[config.mk]
export PLATFORM = asap7
export DESIGN_NAME = generation_sequencer_flat
export DESIGN_NICKNAME = d
export VERILOG_FILES = /design/src/rtl/clks_alot_p.sv /design/src/rtl/generation_sequencer_if.sv /design/src/rtl/generation_sequencer.sv /design/src/flat_wrapper.sv
export SDC_FILE = /design/constraint.sdc
export NUM_CORES = 1
export LEC_CHECK = 0
export BUFFER_PORTS_ARGS = -buffer_cell BUFx2_ASAP7_75t_R
export CORE_UTILIZATION = 26
export CORNER = TC
export DETAILED_ROUTE_END_ITERATION = 6
export SLEW_MARGIN = 25
export SYNTH_ARGS = -nofsm -noshare
export SYNTH_HDL_FRONTEND = slang
export SYNTH_SLANG_ARGS = --single-unit
[constraint.sdc]
# times in ps, capacitances in fF
create_clock -name clk -period 1610 [get_ports clk]
set_input_delay 80.5 -clock clk [delete_from_list [all_inputs] [get_ports clk]]
set_output_delay 80.5 -clock clk [all_outputs]
set_load 1 [all_outputs]
[src/rtl/clks_alot_p.sv]
// Shared constants for the clks_alot clock-generation blocks.
//   COUNTER_WIDTH : width of every rate, lead and offset field, in bits.
package clks_alot_p;
  localparam int COUNTER_WIDTH = 16;
endpackage

[src/rtl/generation_sequencer_if.sv]
// Configuration request channel for generation_sequencer.
//   cfg_valid_i / cfg_ready_o : valid/ready handshake for one configuration
//   cfg_half_rate_i           : half period of the generated clock, in clk cycles
//   cfg_lead_i                : preemptive lead, in clk cycles
//   cfg_sync_offset_i         : recovery offset
//   cfg_starting_polarity_i   : polarity the generated clock starts with
//   cfg_reject_o              : one-cycle pulse when the captured configuration is invalid
// The slave modport is the sequencer; the master modport is the requester.
interface generation_sequencer_if #(
  parameter int COUNTER_WIDTH = clks_alot_p::COUNTER_WIDTH
);
  logic                     cfg_valid_i;
  logic                     cfg_ready_o;
  logic [COUNTER_WIDTH-1:0] cfg_half_rate_i;
  logic [COUNTER_WIDTH-1:0] cfg_lead_i;
  logic [COUNTER_WIDTH-1:0] cfg_sync_offset_i;
  logic                     cfg_starting_polarity_i;
  logic                     cfg_reject_o;

  modport slave (
    input  cfg_valid_i, cfg_half_rate_i, cfg_lead_i, cfg_sync_offset_i, cfg_starting_polarity_i,
    output cfg_ready_o, cfg_reject_o
  );

  modport master (
    output cfg_valid_i, cfg_half_rate_i, cfg_lead_i, cfg_sync_offset_i, cfg_starting_polarity_i,
    input  cfg_ready_o, cfg_reject_o
  );
endinterface

[src/rtl/generation_sequencer.sv]
// generation_sequencer: owns configuration and run/stop/pause control of one
// clock generation instance.
//
// Build option: define GEN_SEQ_VIOLATION_COUNT_EN to keep a saturating count of
// pause-violation cycles; without it only the sticky flag exists and
// violation_count_o is tied to zero.
//
// Ports:
//   clk, rst_n (async, active-low), clk_en (qualifies every state update)
//   cfg                         : configuration channel (generation_sequencer_if.slave)
//   run_i                       : level request to run the generator
//   pause_req_i, pause_polarity_i : pause request and polarity to hold while paused
//   gen_busy_i                  : generator busy
//   pause_start/stop_violation_i: generator pause-violation flags
//   violation_clear_i           : clears sticky flag and counter
//   generation_en_o, set_polarity_o, starting_polarity_o : generator control
//   *_minus_one_o, sync_cycle_offset_o : applied compare values
//   pause_en_o, pause_polarity_o: pause control to the generator
//   configured_o, running_o     : status
//   violation_sticky_o, violation_count_o : violation reporting
module generation_sequencer #(
  parameter int COUNTER_WIDTH         = clks_alot_p::COUNTER_WIDTH,
  parameter int VIOLATION_COUNT_WIDTH = 8
) (
  input  logic                             clk,
  input  logic                             rst_n,
  input  logic                             clk_en,
  generation_sequencer_if.slave            cfg,
  input  logic                             run_i,
  input  logic                             pause_req_i,
  input  logic                             pause_polarity_i,
  input  logic                             gen_busy_i,
  input  logic                             pause_start_violation_i,
  input  logic                             pause_stop_violation_i,
  input  logic                             violation_clear_i,
  output logic                             generation_en_o,
  output logic                             set_polarity_o,
  output logic                             starting_polarity_o,
  output logic [COUNTER_WIDTH-1:0]         expected_half_rate_minus_one_o,
  output logic [COUNTER_WIDTH-1:0]         expected_quarter_rate_minus_one_o,
  output logic [COUNTER_WIDTH-1:0]         preemptive_half_rate_minus_one_o,
  output logic [COUNTER_WIDTH-1:0]         preemptive_quarter_rate_minus_one_o,
  output logic [COUNTER_WIDTH-1:0]         sync_cycle_offset_o,
  output logic                             pause_en_o,
  output logic                             pause_polarity_o,
  output logic                             configured_o,
  output logic                             running_o,
  output logic                             violation_sticky_o,
  output logic [VIOLATION_COUNT_WIDTH-1:0] violation_count_o
);
  localparam int CW = COUNTER_WIDTH;
  localparam int VW = VIOLATION_COUNT_WIDTH;

  localparam logic [CW:0]   ONE_W = (CW+1)'(1);
  localparam logic [CW:0]   TWO_W = (CW+1)'(2);
  localparam logic [CW-1:0] ONE_C = CW'(1);

  typedef enum logic [2:0] {
    S_IDLE  = 3'd0,
    S_CHECK = 3'd1,
    S_DRAIN = 3'd2,
    S_ARM   = 3'd3,
    S_RUN   = 3'd4
  } state_e;

  // Validity is evaluated one bit wider than the fields so lead + offset + 1
  // can never wrap.
  function automatic logic cfg_is_valid(input logic [CW-1:0] half,
                                        input logic [CW-1:0] lead,
                                        input logic [CW-1:0] offs);
    logic [CW:0] h_w;
    logic [CW:0] hh_w;
    logic [CW:0] l_w;
    logic [CW:0] o_w;
    h_w  = {1'b0, half};
    hh_w = {2'b00, half[CW-1:1]};
    l_w  = {1'b0, lead};
    o_w  = {1'b0, offs};
    return (h_w >= TWO_W) && (h_w >= l_w + o_w + ONE_W) && (hh_w >= l_w + ONE_W);
  endfunction

  state_e          state_q, state_d;
  logic            from_run_q, from_run_d;
  logic            pending_q, pending_d;
  logic            ready_q, ready_d;
  logic [CW-1:0]   sh_half_q, sh_half_d;
  logic [CW-1:0]   sh_lead_q, sh_lead_d;
  logic [CW-1:0]   sh_offs_q, sh_offs_d;
  logic            sh_pol_q, sh_pol_d;
  logic [CW-1:0]   exp_half_q, exp_half_d;
  logic [CW-1:0]   exp_quar_q, exp_quar_d;
  logic [CW-1:0]   pre_half_q, pre_half_d;
  logic [CW-1:0]   pre_quar_q, pre_quar_d;
  logic [CW-1:0]   offs_q, offs_d;
  logic            start_pol_q, start_pol_d;
  logic            configured_q, configured_d;
  logic            pause_en_q, pause_en_d;
  logic            pause_pol_q, pause_pol_d;
  logic            sticky_q, sticky_d;

  logic            handshake;
  logic            cfg_ok;
  logic            load;
  logic            violation_evt;
  logic [CW-1:0]   half_of_half;

  assign handshake     = cfg.cfg_valid_i && ready_q;
  assign cfg_ok        = cfg_is_valid(sh_half_q, sh_lead_q, sh_offs_q);
  assign violation_evt = pause_start_violation_i || pause_stop_violation_i;
  assign half_of_half  = {1'b0, sh_half_q[CW-1:1]};

  always_comb begin
    state_d      = state_q;
    from_run_d   = from_run_q;
    pending_d    = pending_q;
    sh_half_d    = sh_half_q;
    sh_lead_d    = sh_lead_q;
    sh_offs_d    = sh_offs_q;
    sh_pol_d     = sh_pol_q;
    exp_half_d   = exp_half_q;
    exp_quar_d   = exp_quar_q;
    pre_half_d   = pre_half_q;
    pre_quar_d   = pre_quar_q;
    offs_d       = offs_q;
    start_pol_d  = start_pol_q;
    configured_d = configured_q;
    load         = 1'b0;

    case (state_q)
      S_IDLE: begin
        if (handshake) begin
          state_d    = S_CHECK;
          from_run_d = 1'b0;
        end else if (configured_q && run_i && !gen_busy_i) begin
          state_d = S_RUN;
        end
      end
      S_CHECK: begin
        if (!cfg_ok) begin
          state_d = from_run_q ? S_RUN : S_IDLE;
        end else if (from_run_q) begin
          state_d   = S_DRAIN;
          pending_d = 1'b1;
        end else begin
          state_d = S_ARM;
          load    = 1'b1;
        end
      end
      S_DRAIN: begin
        if (!gen_busy_i) begin
          if (pending_q) begin
            state_d   = S_ARM;
            pending_d = 1'b0;
            load      = 1'b1;
          end else begin
            state_d = S_IDLE;
          end
        end
      end
      S_ARM: begin
        state_d = run_i ? S_RUN : S_IDLE;
      end
      S_RUN: begin
        if (handshake) begin
          state_d    = S_CHECK;
          from_run_d = 1'b1;
        end else if (!run_i) begin
          state_d   = S_DRAIN;
          pending_d = 1'b0;
        end
      end
      default: state_d = S_IDLE;
    endcase

    if (handshake) begin
      sh_half_d = cfg.cfg_half_rate_i;
      sh_lead_d = cfg.cfg_lead_i;
      sh_offs_d = cfg.cfg_sync_offset_i;
      sh_pol_d  = cfg.cfg_starting_polarity_i;
    end

    // Applied values only change on entry to ARM, i.e. with the generator idle.
    if (load) begin
      exp_half_d   = sh_half_q - ONE_C;
      exp_quar_d   = half_of_half - ONE_C;
      pre_half_d   = sh_half_q - sh_lead_q - ONE_C;
      pre_quar_d   = half_of_half - sh_lead_q - ONE_C;
      offs_d       = sh_offs_q;
      start_pol_d  = sh_pol_q;
      configured_d = 1'b1;
    end

    ready_d     = (state_d == S_IDLE) || (state_d == S_RUN);
    pause_en_d  = (state_d == S_RUN) && pause_req_i;
    // Polarity is frozen for the whole pause once pause_en is up.
    pause_pol_d = pause_en_q ? pause_pol_q : pause_polarity_i;

    // A new violation outranks a simultaneous clear.
    if (violation_evt) begin
      sticky_d = 1'b1;
    end else if (violation_clear_i) begin
      sticky_d = 1'b0;
    end else begin
      sticky_d = sticky_q;
    end
  end

  always_ff @(posedge clk or negedge rst_n) begin
    if (!rst_n) begin
      state_q      <= S_IDLE;
      from_run_q   <= 1'b0;
      pending_q    <= 1'b0;
      ready_q      <= 1'b0;
      sh_half_q    <= '0;
      sh_lead_q    <= '0;
      sh_offs_q    <= '0;
      sh_pol_q     <= 1'b0;
      exp_half_q   <= '0;
      exp_quar_q   <= '0;
      pre_half_q   <= '0;
      pre_quar_q   <= '0;
      offs_q       <= '0;
      start_pol_q  <= 1'b0;
      configured_q <= 1'b0;
      pause_en_q   <= 1'b0;
      pause_pol_q  <= 1'b0;
      sticky_q     <= 1'b0;
    end else if (clk_en) begin
      state_q      <= state_d;
      from_run_q   <= from_run_d;
      pending_q    <= pending_d;
      ready_q      <= ready_d;
      sh_half_q    <= sh_half_d;
      sh_lead_q    <= sh_lead_d;
      sh_offs_q    <= sh_offs_d;
      sh_pol_q     <= sh_pol_d;
      exp_half_q   <= exp_half_d;
      exp_quar_q   <= exp_quar_d;
      pre_half_q   <= pre_half_d;
      pre_quar_q   <= pre_quar_d;
      offs_q       <= offs_d;
      start_pol_q  <= start_pol_d;
      configured_q <= configured_d;
      pause_en_q   <= pause_en_d;
      pause_pol_q  <= pause_pol_d;
      sticky_q     <= sticky_d;
    end
  end

`ifdef GEN_SEQ_VIOLATION_COUNT_EN
  localparam logic [VW-1:0] CNT_ONE = VW'(1);

  function automatic logic [VW-1:0] sat_inc(input logic [VW-1:0] val);
    return (&val) ? val : val + CNT_ONE;
  endfunction

  logic [VW-1:0] count_q, count_d;

  always_comb begin
    count_d = count_q;
    if (violation_evt) begin
      count_d = violation_clear_i ? CNT_ONE : sat_inc(count_q);
    end else if (violation_clear_i) begin
      count_d = '0;
    end
  end

  always_ff @(posedge clk or negedge rst_n) begin
    if (!rst_n) begin
      count_q <= '0;
    end else if (clk_en) begin
      count_q <= count_d;
    end
  end

  assign violation_count_o = count_q;
`else
  assign violation_count_o = '0;
`endif

  assign cfg.cfg_ready_o  = ready_q;
  // Pulses are decoded from state so a frozen clk_en holds them asserted.
  assign cfg.cfg_reject_o = (state_q == S_CHECK) && !cfg_ok;
  assign set_polarity_o   = (state_q == S_ARM);
  assign generation_en_o  = (state_q == S_RUN);
  assign running_o        = (state_q == S_RUN);

  assign starting_polarity_o                 = start_pol_q;
  assign expected_half_rate_minus_one_o      = exp_half_q;
  assign expected_quarter_rate_minus_one_o   = exp_quar_q;
  assign preemptive_half_rate_minus_one_o    = pre_half_q;
  assign preemptive_quarter_rate_minus_one_o = pre_quar_q;
  assign sync_cycle_offset_o                 = offs_q;
  assign configured_o                        = configured_q;
  assign pause_en_o                          = pause_en_q;
  assign pause_polarity_o                    = pause_pol_q;
  assign violation_sticky_o                  = sticky_q;
endmodule

[src/flat_wrapper.sv]
// flat-port wrapper written by rule: the top's interface ports become plain ports
module generation_sequencer_flat 
#(
  parameter int COUNTER_WIDTH         = clks_alot_p::COUNTER_WIDTH,
  parameter int VIOLATION_COUNT_WIDTH = 8
)
  (clk, rst_n, clk_en, run_i, pause_req_i, pause_polarity_i, gen_busy_i, pause_start_violation_i, pause_stop_violation_i, violation_clear_i, generation_en_o, set_polarity_o, starting_polarity_o, expected_half_rate_minus_one_o, expected_quarter_rate_minus_one_o, preemptive_half_rate_minus_one_o, preemptive_quarter_rate_minus_one_o, sync_cycle_offset_o, pause_en_o, pause_polarity_o, configured_o, running_o, violation_sticky_o, violation_count_o, cfg_cfg_valid_i, cfg_cfg_half_rate_i, cfg_cfg_lead_i, cfg_cfg_sync_offset_i, cfg_cfg_starting_polarity_i, cfg_cfg_ready_o, cfg_cfg_reject_o);
  generation_sequencer_if #(.COUNTER_WIDTH(COUNTER_WIDTH)) cfg_i ();
  input  logic clk;
  input  logic rst_n;
  input  logic clk_en;
  input  logic run_i;
  input  logic pause_req_i;
  input  logic pause_polarity_i;
  input  logic gen_busy_i;
  input  logic pause_start_violation_i;
  input  logic pause_stop_violation_i;
  input  logic violation_clear_i;
  output logic generation_en_o;
  output logic set_polarity_o;
  output logic starting_polarity_o;
  output logic [COUNTER_WIDTH-1:0] expected_half_rate_minus_one_o;
  output logic [COUNTER_WIDTH-1:0] expected_quarter_rate_minus_one_o;
  output logic [COUNTER_WIDTH-1:0] preemptive_half_rate_minus_one_o;
  output logic [COUNTER_WIDTH-1:0] preemptive_quarter_rate_minus_one_o;
  output logic [COUNTER_WIDTH-1:0] sync_cycle_offset_o;
  output logic pause_en_o;
  output logic pause_polarity_o;
  output logic configured_o;
  output logic running_o;
  output logic violation_sticky_o;
  output logic [VIOLATION_COUNT_WIDTH-1:0] violation_count_o;
  input wire logic [$bits(cfg_i.cfg_valid_i)-1:0] cfg_cfg_valid_i;
  input wire logic [$bits(cfg_i.cfg_half_rate_i)-1:0] cfg_cfg_half_rate_i;
  input wire logic [$bits(cfg_i.cfg_lead_i)-1:0] cfg_cfg_lead_i;
  input wire logic [$bits(cfg_i.cfg_sync_offset_i)-1:0] cfg_cfg_sync_offset_i;
  input wire logic [$bits(cfg_i.cfg_starting_polarity_i)-1:0] cfg_cfg_starting_polarity_i;
  output wire logic [$bits(cfg_i.cfg_ready_o)-1:0] cfg_cfg_ready_o;
  output wire logic [$bits(cfg_i.cfg_reject_o)-1:0] cfg_cfg_reject_o;
  assign cfg_i.cfg_valid_i = cfg_cfg_valid_i;
  assign cfg_i.cfg_half_rate_i = cfg_cfg_half_rate_i;
  assign cfg_i.cfg_lead_i = cfg_cfg_lead_i;
  assign cfg_i.cfg_sync_offset_i = cfg_cfg_sync_offset_i;
  assign cfg_i.cfg_starting_polarity_i = cfg_cfg_starting_polarity_i;
  assign cfg_cfg_ready_o = cfg_i.cfg_ready_o;
  assign cfg_cfg_reject_o = cfg_i.cfg_reject_o;
  generation_sequencer #(.COUNTER_WIDTH(COUNTER_WIDTH), .VIOLATION_COUNT_WIDTH(VIOLATION_COUNT_WIDTH)) u_core (.clk(clk), .rst_n(rst_n), .clk_en(clk_en), .cfg(cfg_i), .run_i(run_i), .pause_req_i(pause_req_i), .pause_polarity_i(pause_polarity_i), .gen_busy_i(gen_busy_i), .pause_start_violation_i(pause_start_violation_i), .pause_stop_violation_i(pause_stop_violation_i), .violation_clear_i(violation_clear_i), .generation_en_o(generation_en_o), .set_polarity_o(set_polarity_o), .starting_polarity_o(starting_polarity_o), .expected_half_rate_minus_one_o(expected_half_rate_minus_one_o), .expected_quarter_rate_minus_one_o(expected_quarter_rate_minus_one_o), .preemptive_half_rate_minus_one_o(preemptive_half_rate_minus_one_o), .preemptive_quarter_rate_minus_one_o(preemptive_quarter_rate_minus_one_o), .sync_cycle_offset_o(sync_cycle_offset_o), .pause_en_o(pause_en_o), .pause_polarity_o(pause_polarity_o), .configured_o(configured_o), .running_o(running_o), .violation_sticky_o(violation_sticky_o), .violation_count_o(violation_count_o));
endmodule
==> run summary, run 1 <==
total negative setup slack -> 0 ps
first drt pass iteration count -> 4
P_sw -> 287 uW
max-slew violations -> 0
Int Power -> 438 uW
GRT M3 Usage -> 13.4%
overall power -> 725 uW
Num Clock Sinks -> 140
Die X -> 26.7 um
Max Freq -> 1.31 GHz
Final setup viols -> 0
crit path capture type -> register
vias in the first global route -> 10,400
area grow syn2layout -> 14.2%
most frequent cells in the layout -> 149 x BUFx2, 140 x DFFASRHQNx1, 140 x TIEHIx1, 133 x INVx1, 106 x OA211x2
cell count after synthesis -> 1,155
post-route cell area -> 180 sq um
Nets -> 1,447
Post-CTS Setup Bufs -> 0
placed inst area -> 172 sq um
Rows -> 91
Slew @ Worst Pin -> 226 ps
antenna cell count -> 0
yosys warns -> 1
Max VDD drop -> 0.00109 V
largest net degree at the start of global routing -> 95
Worst Skew -> 19.8 ps
slowest CP cell -> DFFASRHQNx1
final hold viol count -> 0
core area -> 605 sq um
CTS tree -> done
total CTS buffers -> 17
Hold WC Path Type -> in -> reg
fin worst setup slack -> 849 ps
largest cells by area after synthesis -> DFFASRHQNx1 34%, XNOR2x2 9.7%, OA211x2 7.8%, AO21x1 5.1%, AND2x2 4.4%
IO Port Bufs -> 149
DRC -> 0
area leader, netlist -> DFFASRHQNx1
Placer Congestion -> 0.588
count of cell types in the netlist -> 50
outcome -> finished, final reports clean
Post-Route WL -> 4.15 mm
Clock Latency Late Sink -> 92 ps
Slew headroom -> 29.5%
Final Non-Filler Cells -> 1,575
Global Route M2 Usage -> 17.3%
layer carrying the most global-route usage -> M2
Clock power frac -> 18.1%
ys flop type -> DFFASRHQNx1
CP max FO -> 62
Post-CTS Hold Fix Bufs -> 0
Initial Utilization -> 26.1%
Post-Syn Area -> 158 sq um
cell family with most CP delay -> compound AO/OA/AOI/OAI gates
CTS root buf -> BUFx8
max_cap viols -> 0
die height -> 26.7 um
DR iter-0 viols -> 346
WP data required -> 1666 ps
kind of critical path -> reg -> reg
I/O Pins -> 158
hold_ws -> 9.21 ps
sequential element share of the synthesized area -> 33.6%
GRT Total Usage -> 7.07%
vias per cell -> 7.43
asr flop ratio synth -> 100%
Yosys reg bits -> 140
Yosys top cell area share -> 33.6%
startpoint types -> register
CTS resizes -> 0
Final period util -> 47.3%
wire length per cell -> 2.63 um
worst path bufs/invs -> 2
LEAKAGE -> 144 nW
global-route wire length before repair -> 6.19 mm
final core occ -> 29.8%
grt total ovfl -> 0
worst slack, placed -> 865 ps
ordered list of cells on the worst path -> AND2x2 > FAx1 > INVx1 > AO221x1 > AO21x1 > AO21x1 > OA211x2 > MAJx2 > AO21x1 > OA211x2 > OA211x2 > OAI21x1 > BUFx3 > AO21x2
PD cells -> 4020 nW/um^2
Switching Share -> 39.6%
dpl hpwl -> 3.16 mm
sequential group share of total power -> 26.6%
Clock Path Buffers -> 2
total die area -> 710 sq um
Tmin final -> 761 ps
logic gate share of total power -> 55.3%
Detail Route Antenna Nets -> 0
GR Util M4 -> 1.80%
RSZ-0062 raised after global routing -> no
CTS H-tree lvls -> 4
Crit path largest cell delay -> 90 ps
most common cell after layout, fill and taps aside -> BUFx2
share of cells above drive strength 1 -> 44.0%
DR vias -> 11,700
mean post-synth cell area -> 0.137 sq um
Clk pin slew, worst setup/hold paths -> 14 ps
placed insts -> 1,539
CP Data Arrival Time -> 817 ps
-- area by class of cell --
cell class	count	area, sq um
timing repair buffer	162	13.0
clock buffer	19	5.55
tie	148	6.47
clock inverter	13	1.95
inverter	134	5.88
fill	2752	425
sequential	140	53.1
tap	182	5.31
multi-input combinational	777	89.3
-- worst paths after layout --
| check | from | to | slack (ps) | cells past startpoint |
|---|---|---|---|---|
| min | cfg_cfg_sync_offset_i[8] | u_core.sh_offs_q[8] | 9 | 2 |
| max | u_core.sh_lead_q[0] | u_core.preemptive_half_rate_minus_one_o[15] | 849 | 14 |
| max reg2reg | u_core.sh_lead_q[0] | u_core.preemptive_half_rate_minus_one_o[15] | 849 | 14 |
| max in group asynchronous | rst_n | u_core.preemptive_quarter_rate_minus_one_o[7] | 1382 | 4 |
| min in group asynchronous | rst_n | u_core.cfg.cfg_ready_o | 26 | 1 |
| min reg2reg | u_core.cfg.cfg_ready_o | u_core.cfg.cfg_ready_o | 57 | 1 |
-- registers in the layout, summed over array words and instances (netlist names) --
register / count
u_core.cfg.cfg_ready_o: 1
u_core.configured_o: 1
u_core.expected_half_rate_minus_one_o: 16
u_core.expected_quarter_rate_minus_one_o: 16
u_core.from_run_q: 1
u_core.pause_en_o: 1
u_core.pause_polarity_o: 1
u_core.pending_q: 1
u_core.preemptive_half_rate_minus_one_o: 16
u_core.preemptive_quarter_rate_minus_one_o: 16
u_core.sh_half_q: 16
u_core.sh_lead_q: 16
u_core.sh_offs_q: 16
u_core.sh_pol_q: 1
u_core.starting_polarity_o: 1
u_core.state_q: 3
u_core.sync_cycle_offset_o: 16
u_core.violation_sticky_o: 1
-- logic make-up after synthesis --
| kind of cell | synth area share, % |
|---|---|
| AOI/OAI and AO/OA | 27.1 |
| buffers and inverters | 9.87 |
| adders and majority gates | 2.98 |
| and+or+nand+nor | 15.2 |
| DFF | 33.6 |
| other | 0.0554 |
| xor gates and xnor gates | 11.2 |
-- cell usage after synthesis, drive strengths merged (12+ instances only) --
library cell  number
OR2               18
AND2              79
AOI21             54
AND4              12
OR4               16
NOR2              29
OA211            106
AND3              34
NAND2             49
MAJ               25
OA21              19
AO21             127
INV              134
XNOR2             99
OAI21             16
BUF              102
DFFASRHQN        140
-- power groups by stage --
stage	sequential [mW]	clock [mW]	combinational (mW)
after floorplan	0.159	0	0.375
after global placement	0.194	0	0.398
after detailed placement	0.195	0	0.400
after CTS	0.193	0.133	0.401
after global routing	0.196	0.136	0.420
final	0.193	0.131	0.401
-- metal layers --
layer	wire length [um]	up-vias
M1	-	4224
M2	1740	6715
M3	1950	662
M4	300	109
M5	154	0
M6	0	0
M7	0	-
Power figures use the tool's default switching activity.
==> inputs of run 2 (changes only) <==
- ABC_AREA: unset -> 1
- clock period: 1610 -> 739 ps (I/O delays scaled with it)
==> run 2 against run 1 <==
Clock power is 120% higher; global-route usage is 0.11 points higher; via count is 0.10% higher; count of clock-buffer cells in the layout is 3 higher.
==> run summary, run 2 <==
sequential element share of the synthesized area -> 33.4% (-0.18 points)
area grow syn2layout -> 19.6%
Int Power -> 1.20 mW (+170%)
count of cell types in the netlist -> 32 (-36%)
Yosys top cell area share -> 33.4% (-0.18 points)
Max Freq -> 1.45 GHz (+10%)
core area -> 606 sq um (+0.22%)
final core occ -> 31.3% (+1.5 points)
Rows -> 91 (unchanged)
ys flop type -> DFFASRHQNx1
Post-CTS Setup Bufs -> 0 (unchanged)
wire length per cell -> 2.39 um (-9.4%)
sequential group share of total power -> 21.2% (-5.4 points)
Post-Route WL -> 4.17 mm (+0.41%)
most frequent CP cell -> AOI21x1
Clock Latency Late Sink -> 87 ps (-4 ps)
cell family with most CP delay -> compound AO/OA/AOI/OAI gates
Final Non-Filler Cells -> 1,745 (+11%)
Final period util -> 93.2% (+46 points)
crit path capture type -> register
LEAKAGE -> 128 nW (-11%)
Nets -> 1,619 (+12%)
Switching Share -> 48.0% (+8.3 points)
cell count after synthesis -> 1,233 (+6.8%)
Clock Path Buffers -> 2 (unchanged)
Worst Skew -> 15.5 ps (-4.29 ps)
most common cell after layout, fill and taps aside -> BUFx2
WP data required -> 791 ps (-875 ps)
CP max FO -> 47 (-24%)
max-slew violations -> 0 (unchanged)
RSZ-0062 raised after global routing -> no
die height -> 26.7 um (+0.25%)
largest net degree at the start of global routing -> 86 (-9.5%)
most frequent cells in the layout -> 229 x BUFx2, 210 x OAI21x1, 172 x INVx1, 140 x DFFASRHQNx1, 140 x TIEHIx1
I/O Pins -> 158 (unchanged)
Num Clock Sinks -> 140 (unchanged)
Slew @ Worst Pin -> 239 ps (+13.7 ps)
PD cells -> 12,100 nW/um^2 (+200%)
total CTS buffers -> 17 (unchanged)
placed insts -> 1,633 (+6.1%)
Placer Congestion -> 0.577 (-1.8%)
count leader, synth -> OAI21x1
first drt pass iteration count -> 4 (unchanged)
grt total ovfl -> 0 (unchanged)
Final setup viols -> 0 (unchanged)
yosys warns -> 1 (unchanged)
DRC -> 0 (unchanged)
overall power -> 2.30 mW (+220%)
Detail Route Antenna Nets -> 0 (unchanged)
Crit path largest cell delay -> 78 ps (-13 ps)
largest cells by area after synthesis -> DFFASRHQNx1 33%, OAI21x1 15%, NOR2x1 7.0%, XOR2x2 6.3%, NAND2x1 5.3%
worst path bufs/invs -> 6 (+4)
dpl hpwl -> 3.28 mm (+3.9%)
ordered list of cells on the worst path -> NAND2x1 > INVx1 > FAx1 > BUFx3 > INVx1 > OAI21x1 > NAND2x1 > OAI21x1 > AOI21x1 > NAND2x1 > AOI21x1 > NOR2x1 > AND2x2 > NAND2x1 > INVx1 > AOI21x1 > AOI21x1 > AOI21x1 > INVx1 > NAND2x2 > BUFx10 > OAI21x1
share of cells above drive strength 1 -> 27.1% (-17 points)
logic gate share of total power -> 66.3% (+11 points)
DR iter-0 viols -> 177 (-49%)
Hold Path Stages -> 4 (+2)
slowest CP cell -> DFFASRHQNx1
CTS tree -> done
Max VDD drop -> 0.00360 V (+230%)
Yosys reg bits -> 140 (unchanged)
GRT Total Usage -> 7.17% (+0.11 points)
outcome -> finished, final reports clean
max_cap viols -> 0 (unchanged)
startpoint types -> register
vias in the first global route -> 11,000 (+5.1%)
Hold WC Path Type -> in -> reg
global-route wire length before repair -> 6.26 mm (+1.0%)
CTS resizes -> 0 (unchanged)
Slew headroom -> 25.2% (-4.3 points)
vias per cell -> 6.72 (-9.6%)
IO Port Bufs -> 149 (unchanged)
Clk pin slew, worst setup/hold paths -> 13 ps (about the same)
CP Data Arrival Time -> 741 ps (-76 ps)
Clock power frac -> 12.5% (-5.6 points)
antenna cell count -> 0 (unchanged)
total die area -> 714 sq um (+0.50%)
kind of critical path -> reg -> reg
mean post-synth cell area -> 0.129 sq um (-5.8%)
Post-Syn Area -> 159 sq um (+0.54%)
Initial Utilization -> 26.2% (+0.082 points)
Tmin final -> 689 ps (-72.2 ps)
final hold viol count -> 0 (unchanged)
CTS root buf -> BUFx8
Die X -> 26.7 um (+0.25%)
P_sw -> 1.10 mW (+280%)
FF-to-FF path depth -> 22 (+8)
total negative setup slack -> 0 ps (unchanged)
Levels on crit path -> 22 (+8)
CTS H-tree lvls -> 4 (unchanged)
asr flop ratio synth -> 100% (unchanged)
Commonest cells post-synth -> 210 x OAI21x1, 173 x INVx1, 140 x DFFASRHQNx1
DR vias -> 11,700 (+0.10%)
area leader, netlist -> DFFASRHQNx1
run 2: cell count changes after synthesis, moves of 40 or more:
cell / before / now
XOR2x2: 11 / 62
INVx1: 133 / 173
NOR2x1: 29 / 128
OA211x2: 106 / 1
NAND2x1: 49 / 96
AND2x2: 79 / 16
OAI21x1: 16 / 210
XNOR2x2: 96 / 35
run 2: per-layer routing:
layer	share of wire [%]	wire, um	vias up	track usage, %
M5	3.3	138	4	1.77
M7	0	0	-	0
M6	0	0	0	0
M3	51	2100	558	15.0
M1	-	-	4409	-
M4	7.5	314	118	1.99
M2	39	1610	6633	16.0
run 2: cell type report:
class / count / area [sq um]
tap: 182 / 5.31
fill: 2850 / 416
multi-input combinational: 823 / 90.8
clock buffer: 22 / 6.17
inverter: 173 / 7.61
clock inverter: 8 / 0.889
sequential: 140 / 53.1
tie: 148 / 6.47
timing repair buffer: 249 / 19.7
run 2: logic make-up (layout without fill, tap and decap cells):
kind of cell	count (synthesis)	count (layout)	synth area share, %
compound gates	395	395	27.5
fa+ha+maj	11	11	1.23
simple gates	320	320	18.7
flops	140	140	33.4
buf+inv	268	452	9.37
other cells	2	148	0.0551
xor+xnor	97	97	9.79
run 2: power by group through the flow:
| stage | logic (mW) | registers [mW] | clock network (mW) |
|---|---|---|---|
| floorplan | 1.38 | 0.402 | 0 |
| global placement | 1.51 | 0.493 | 0 |
| detailed placement | 1.52 | 0.495 | 0 |
| CTS | 1.53 | 0.491 | 0.291 |
| global route | 1.60 | 0.498 | 0.299 |
| finish | 1.52 | 0.489 | 0.287 |
run 2: path summary, 6_finish.rpt:
kind	start	to	slack (ps)
max	u_core.sh_offs_q[0]	u_core.expected_half_rate_minus_one_o[8]	50
min	cfg_cfg_half_rate_i[15]	u_core.sh_half_q[15]	3
max reg2reg	u_core.sh_offs_q[0]	u_core.expected_half_rate_minus_one_o[8]	50
min reg2reg	u_core.pending_q	u_core.pending_q	58
max in group asynchronous	rst_n	u_core.preemptive_quarter_rate_minus_one_o[13]	592
min in group asynchronous	rst_n	u_core.expected_quarter_rate_minus_one_o[11]	13
run 2: per-stage QoR:
step,setup WS (ps),hold slack [ps],cell area [sq um]
global placement,104,57.4,176
finish,50.1,3.33,190
detailed placement,94.7,57.8,176
CTS,88.2,0.189,189
global route,41.6,0.190,190
floorplan,182,15.8,165
run 2: what timing repair did:
action / CTS / global route
hold endpoints to repair: 107 / 2
hold buffers: 79 / 1
endpoints found under the setup margin: 0 / 0
run 2: worst min-delay path, cell delays in order:
cell and delay [ps]:
BUFx2 16, BUFx2 18, AND3x1 15, AO21x1 17
==> inputs of run 3 (changes only) <==
- CORE_MARGIN: unset -> 1.5
==> run 3 against run 2 <==
Non-clock buffer count decreased by 2; maximum frequency grew 2.9%; sequential power shrank 0.8%; critical path type unchanged; cell count did not move; global-route usage shrank 0.55 points; cell area rose by 0.20%; sequential cell count unchanged.
==> run summary, run 3 (synthesis results as in run 2) <==
largest net degree at the start of global routing -> 83 (-3.5%)
max-slew violations -> 0 (unchanged)
Fillers -> 2,861 (+0.39%)
GRT Total Usage -> 6.63% (-0.55 points)
Slew @ Worst Pin -> 210 ps (-29.7 ps)
Hold EP -> u_core.sh_half_q[14]
Num Clock Sinks -> 140 (unchanged)
M3 routed WL -> 2.12 mm (+0.86%)
Worst Skew -> 14.6 ps (-0.903 ps)
layer carrying the most global-route usage -> M2
global-route wire length before repair -> 6.28 mm (+0.29%)
Final setup viols -> 0 (unchanged)
Post-CTS Setup Bufs -> 0 (unchanged)
Max Freq -> 1.49 GHz (+2.9%)
Clock Path Buffers -> 2 (unchanged)
Nets -> 1,617 (-0.12%)
CTS H-tree lvls -> 4 (unchanged)
Clock Latency Late Sink -> 87 ps (about the same)
die height -> 27.7 um (+3.7%)
multi-input logic area -> 90.8 sq um (unchanged)
WP data required -> 795 ps (+5 ps)
Clk pin slew, worst setup/hold paths -> 15 ps (+2 ps)
most frequent cells in the layout -> 228 x BUFx2, 210 x OAI21x1, 171 x INVx1, 140 x DFFASRHQNx1, 140 x TIEHIx1
startpoint types -> register
M2 wire length -> 1.64 mm (+1.9%)
first drt pass iteration count -> 4 (unchanged)
hold_ws -> 1.92 ps (-1.40 ps)
most common cell after layout, fill and taps aside -> BUFx2
dpl hpwl -> 3.28 mm (about the same)
FF-to-FF path depth -> 22 (unchanged)
crit path capture type -> register
I/O Pins -> 158 (unchanged)
final hold viol count -> 0 (unchanged)
Placer Congestion -> 0.577 (about the same)
GR Util M4 -> 2.06% (+0.068 points)
Slew headroom -> 34.5% (+9.3 points)
total CTS buffers -> 17 (unchanged)
DRC -> 0 (unchanged)
vias in the first global route -> 10,800 (-1.6%)
Final period util -> 90.6% (-2.7 points)
FF-to-FF End -> u_core.sync_cycle_offset_o[4]
DR iter-0 viols -> 141 (-20%)
worst path bufs/invs -> 5 (-1)
CP max FO -> 42 (-11%)
cell family with most CP delay -> compound AO/OA/AOI/OAI gates
area grow syn2layout -> 19.9%
CP Data Arrival Time -> 726 ps (-15 ps)
max_cap viols -> 0 (unchanged)
total negative setup slack -> 0 ps (unchanged)
PD cells -> 12,100 nW/um^2 (-0.21%)
kind of critical path -> reg -> reg
IO Port Bufs -> 149 (unchanged)
grt total ovfl -> 0 (unchanged)
Detail Route Antenna Nets -> 0 (unchanged)
Hold Path Stages -> 4 (unchanged)
Final Non-Filler Cells -> 1,745 (unchanged)
outcome -> finished, final reports clean
Critical R2R Launch -> u_core.sh_offs_q[0]
Max VDD drop -> 0.00338 V (-6.1%)
vias per cell -> 6.68 (-0.53%)
slowest CP cell -> DFFASRHQNx1
core area -> 606 sq um (unchanged)
Die X -> 27.7 um (+3.7%)
DR vias -> 11,700 (-0.53%)
CTS tree -> done
Worst R2R Setup Slack -> 70 ps (+20 ps)
Register Area -> 53.1 sq um (unchanged)
M4 wire len -> 314 um (unchanged)
total die area -> 768 sq um (+7.6%)
ordered list of cells on the worst path -> NAND2x1 > INVx1 > FAx1 > BUFx3 > INVx1 > OAI21x1 > NAND2x1 > OAI21x1 > NOR2x1 > OAI21x1 > NAND2x1 > NAND2x1 > NOR2x1 > NAND2x1 > NOR2x1 > AOI21x1 > AOI21x1 > AOI21x1 > BUFx6f > BUFx24 > OAI21x1 > OAI21x1
Crit path largest cell delay -> 77 ps (about the same)
Global Route M2 Usage -> 14.8% (-1.3 points)
Initial Utilization -> 26.2% (unchanged)
Hold WC Path Type -> in -> reg
HP Start -> cfg_cfg_half_rate_i[14]
GRT M3 Usage -> 13.8% (-1.2 points)
RSZ-0062 raised after global routing -> no
CTS root buf -> BUFx8
wire length per cell -> 2.40 um (+0.67%)
Rows -> 91 (unchanged)
share of cells above drive strength 1 -> 27.2% (+0.064 points)
LEAKAGE -> 128 nW (+0.21%)
Post-Route WL -> 4.19 mm (+0.67%)
antenna cell count -> 0 (unchanged)
Tmin final -> 669 ps (-19.7 ps)
placed insts -> 1,629 (-0.24%)
## run 3: repair_timing
item                      in CTS  in global routing
resized for setup              0                  0
hold buffers                  76                  3
hold endpoints to repair      78                 14
## run 3: through the flow
stage                     util (%)  power [mW]  setup slack [ps]  cell area, sq um
after floorplan                  -        1.78               182               165
after global placement        28.9        2.00               124               175
after global routing          31.4        2.40              44.9               190
final                         31.4        2.30              69.8               190
after detailed placement      29.0        2.01               119               176
after CTS                     31.1        2.31               108               188
## run 3: worst register-to-register path, stage by stage (launching register included)
cell and delay (ps):
DFFASRHQNx1 77, NAND2x1 26, INVx1 16, FAx1 22, BUFx3 32, INVx1 19, OAI21x1 25, NAND2x1 15
OAI21x1 29, NOR2x1 25, OAI21x1 17, NAND2x1 13, NAND2x1 24, NOR2x1 25, NAND2x1 17, NOR2x1 15
AOI21x1 15, AOI21x1 25, AOI21x1 25, BUFx6f 47, BUFx24 72, OAI21x1 51, OAI21x1 12
## run 3: cell type report
type | count | area share, %
clock buffers | 21 | 3.13
clock inverters | 11 | 0.636
repair buffers | 247 | 10.5
flip-flops and latches | 140 | 27.9
inverters | 173 | 4.00
multi-input cells | 823 | 47.7
tie cells | 148 | 3.40
well taps | 182 | 2.79
## run 3: worst max-delay path by stage
stage                              startpoint                                        endpoint  depth (start not counted)
after CTS                 u_core.sh_offs_q[0]                   u_core.sync_cycle_offset_o[4]                         21
after global routing      u_core.sh_offs_q[0]  u_core.preemptive_quarter_rate_minus_one_o[13]                         22
after global placement    u_core.sh_offs_q[0]                      u_core.starting_polarity_o                         21
after floorplan           u_core.sh_lead_q[0]     u_core.preemptive_half_rate_minus_one_o[12]                         23
after detailed placement  u_core.sh_offs_q[0]        u_core.expected_half_rate_minus_one_o[2]                         21
final                     u_core.sh_offs_q[0]                   u_core.sync_cycle_offset_o[4]                         22
## run 3: layer usage
| layer | share of wire, % | up-vias |
|---|---|---|
| M1 | - | 4407 |
| M5 | 2.8 | 0 |
| M3 | 51 | 540 |
| M7 | 0 | - |
| M4 | 7.5 | 131 |
| M6 | 0 | 0 |
| M2 | 39 | 6582 |
## run 3: where the power goes
group | leakage [nW] | internal (mW) | switching (mW)
Combinational | 94.5 | 0.658 | 0.868
Clock | 10.5 | 0.177 | 0.111
Sequential | 23.3 | 0.357 | 0.128
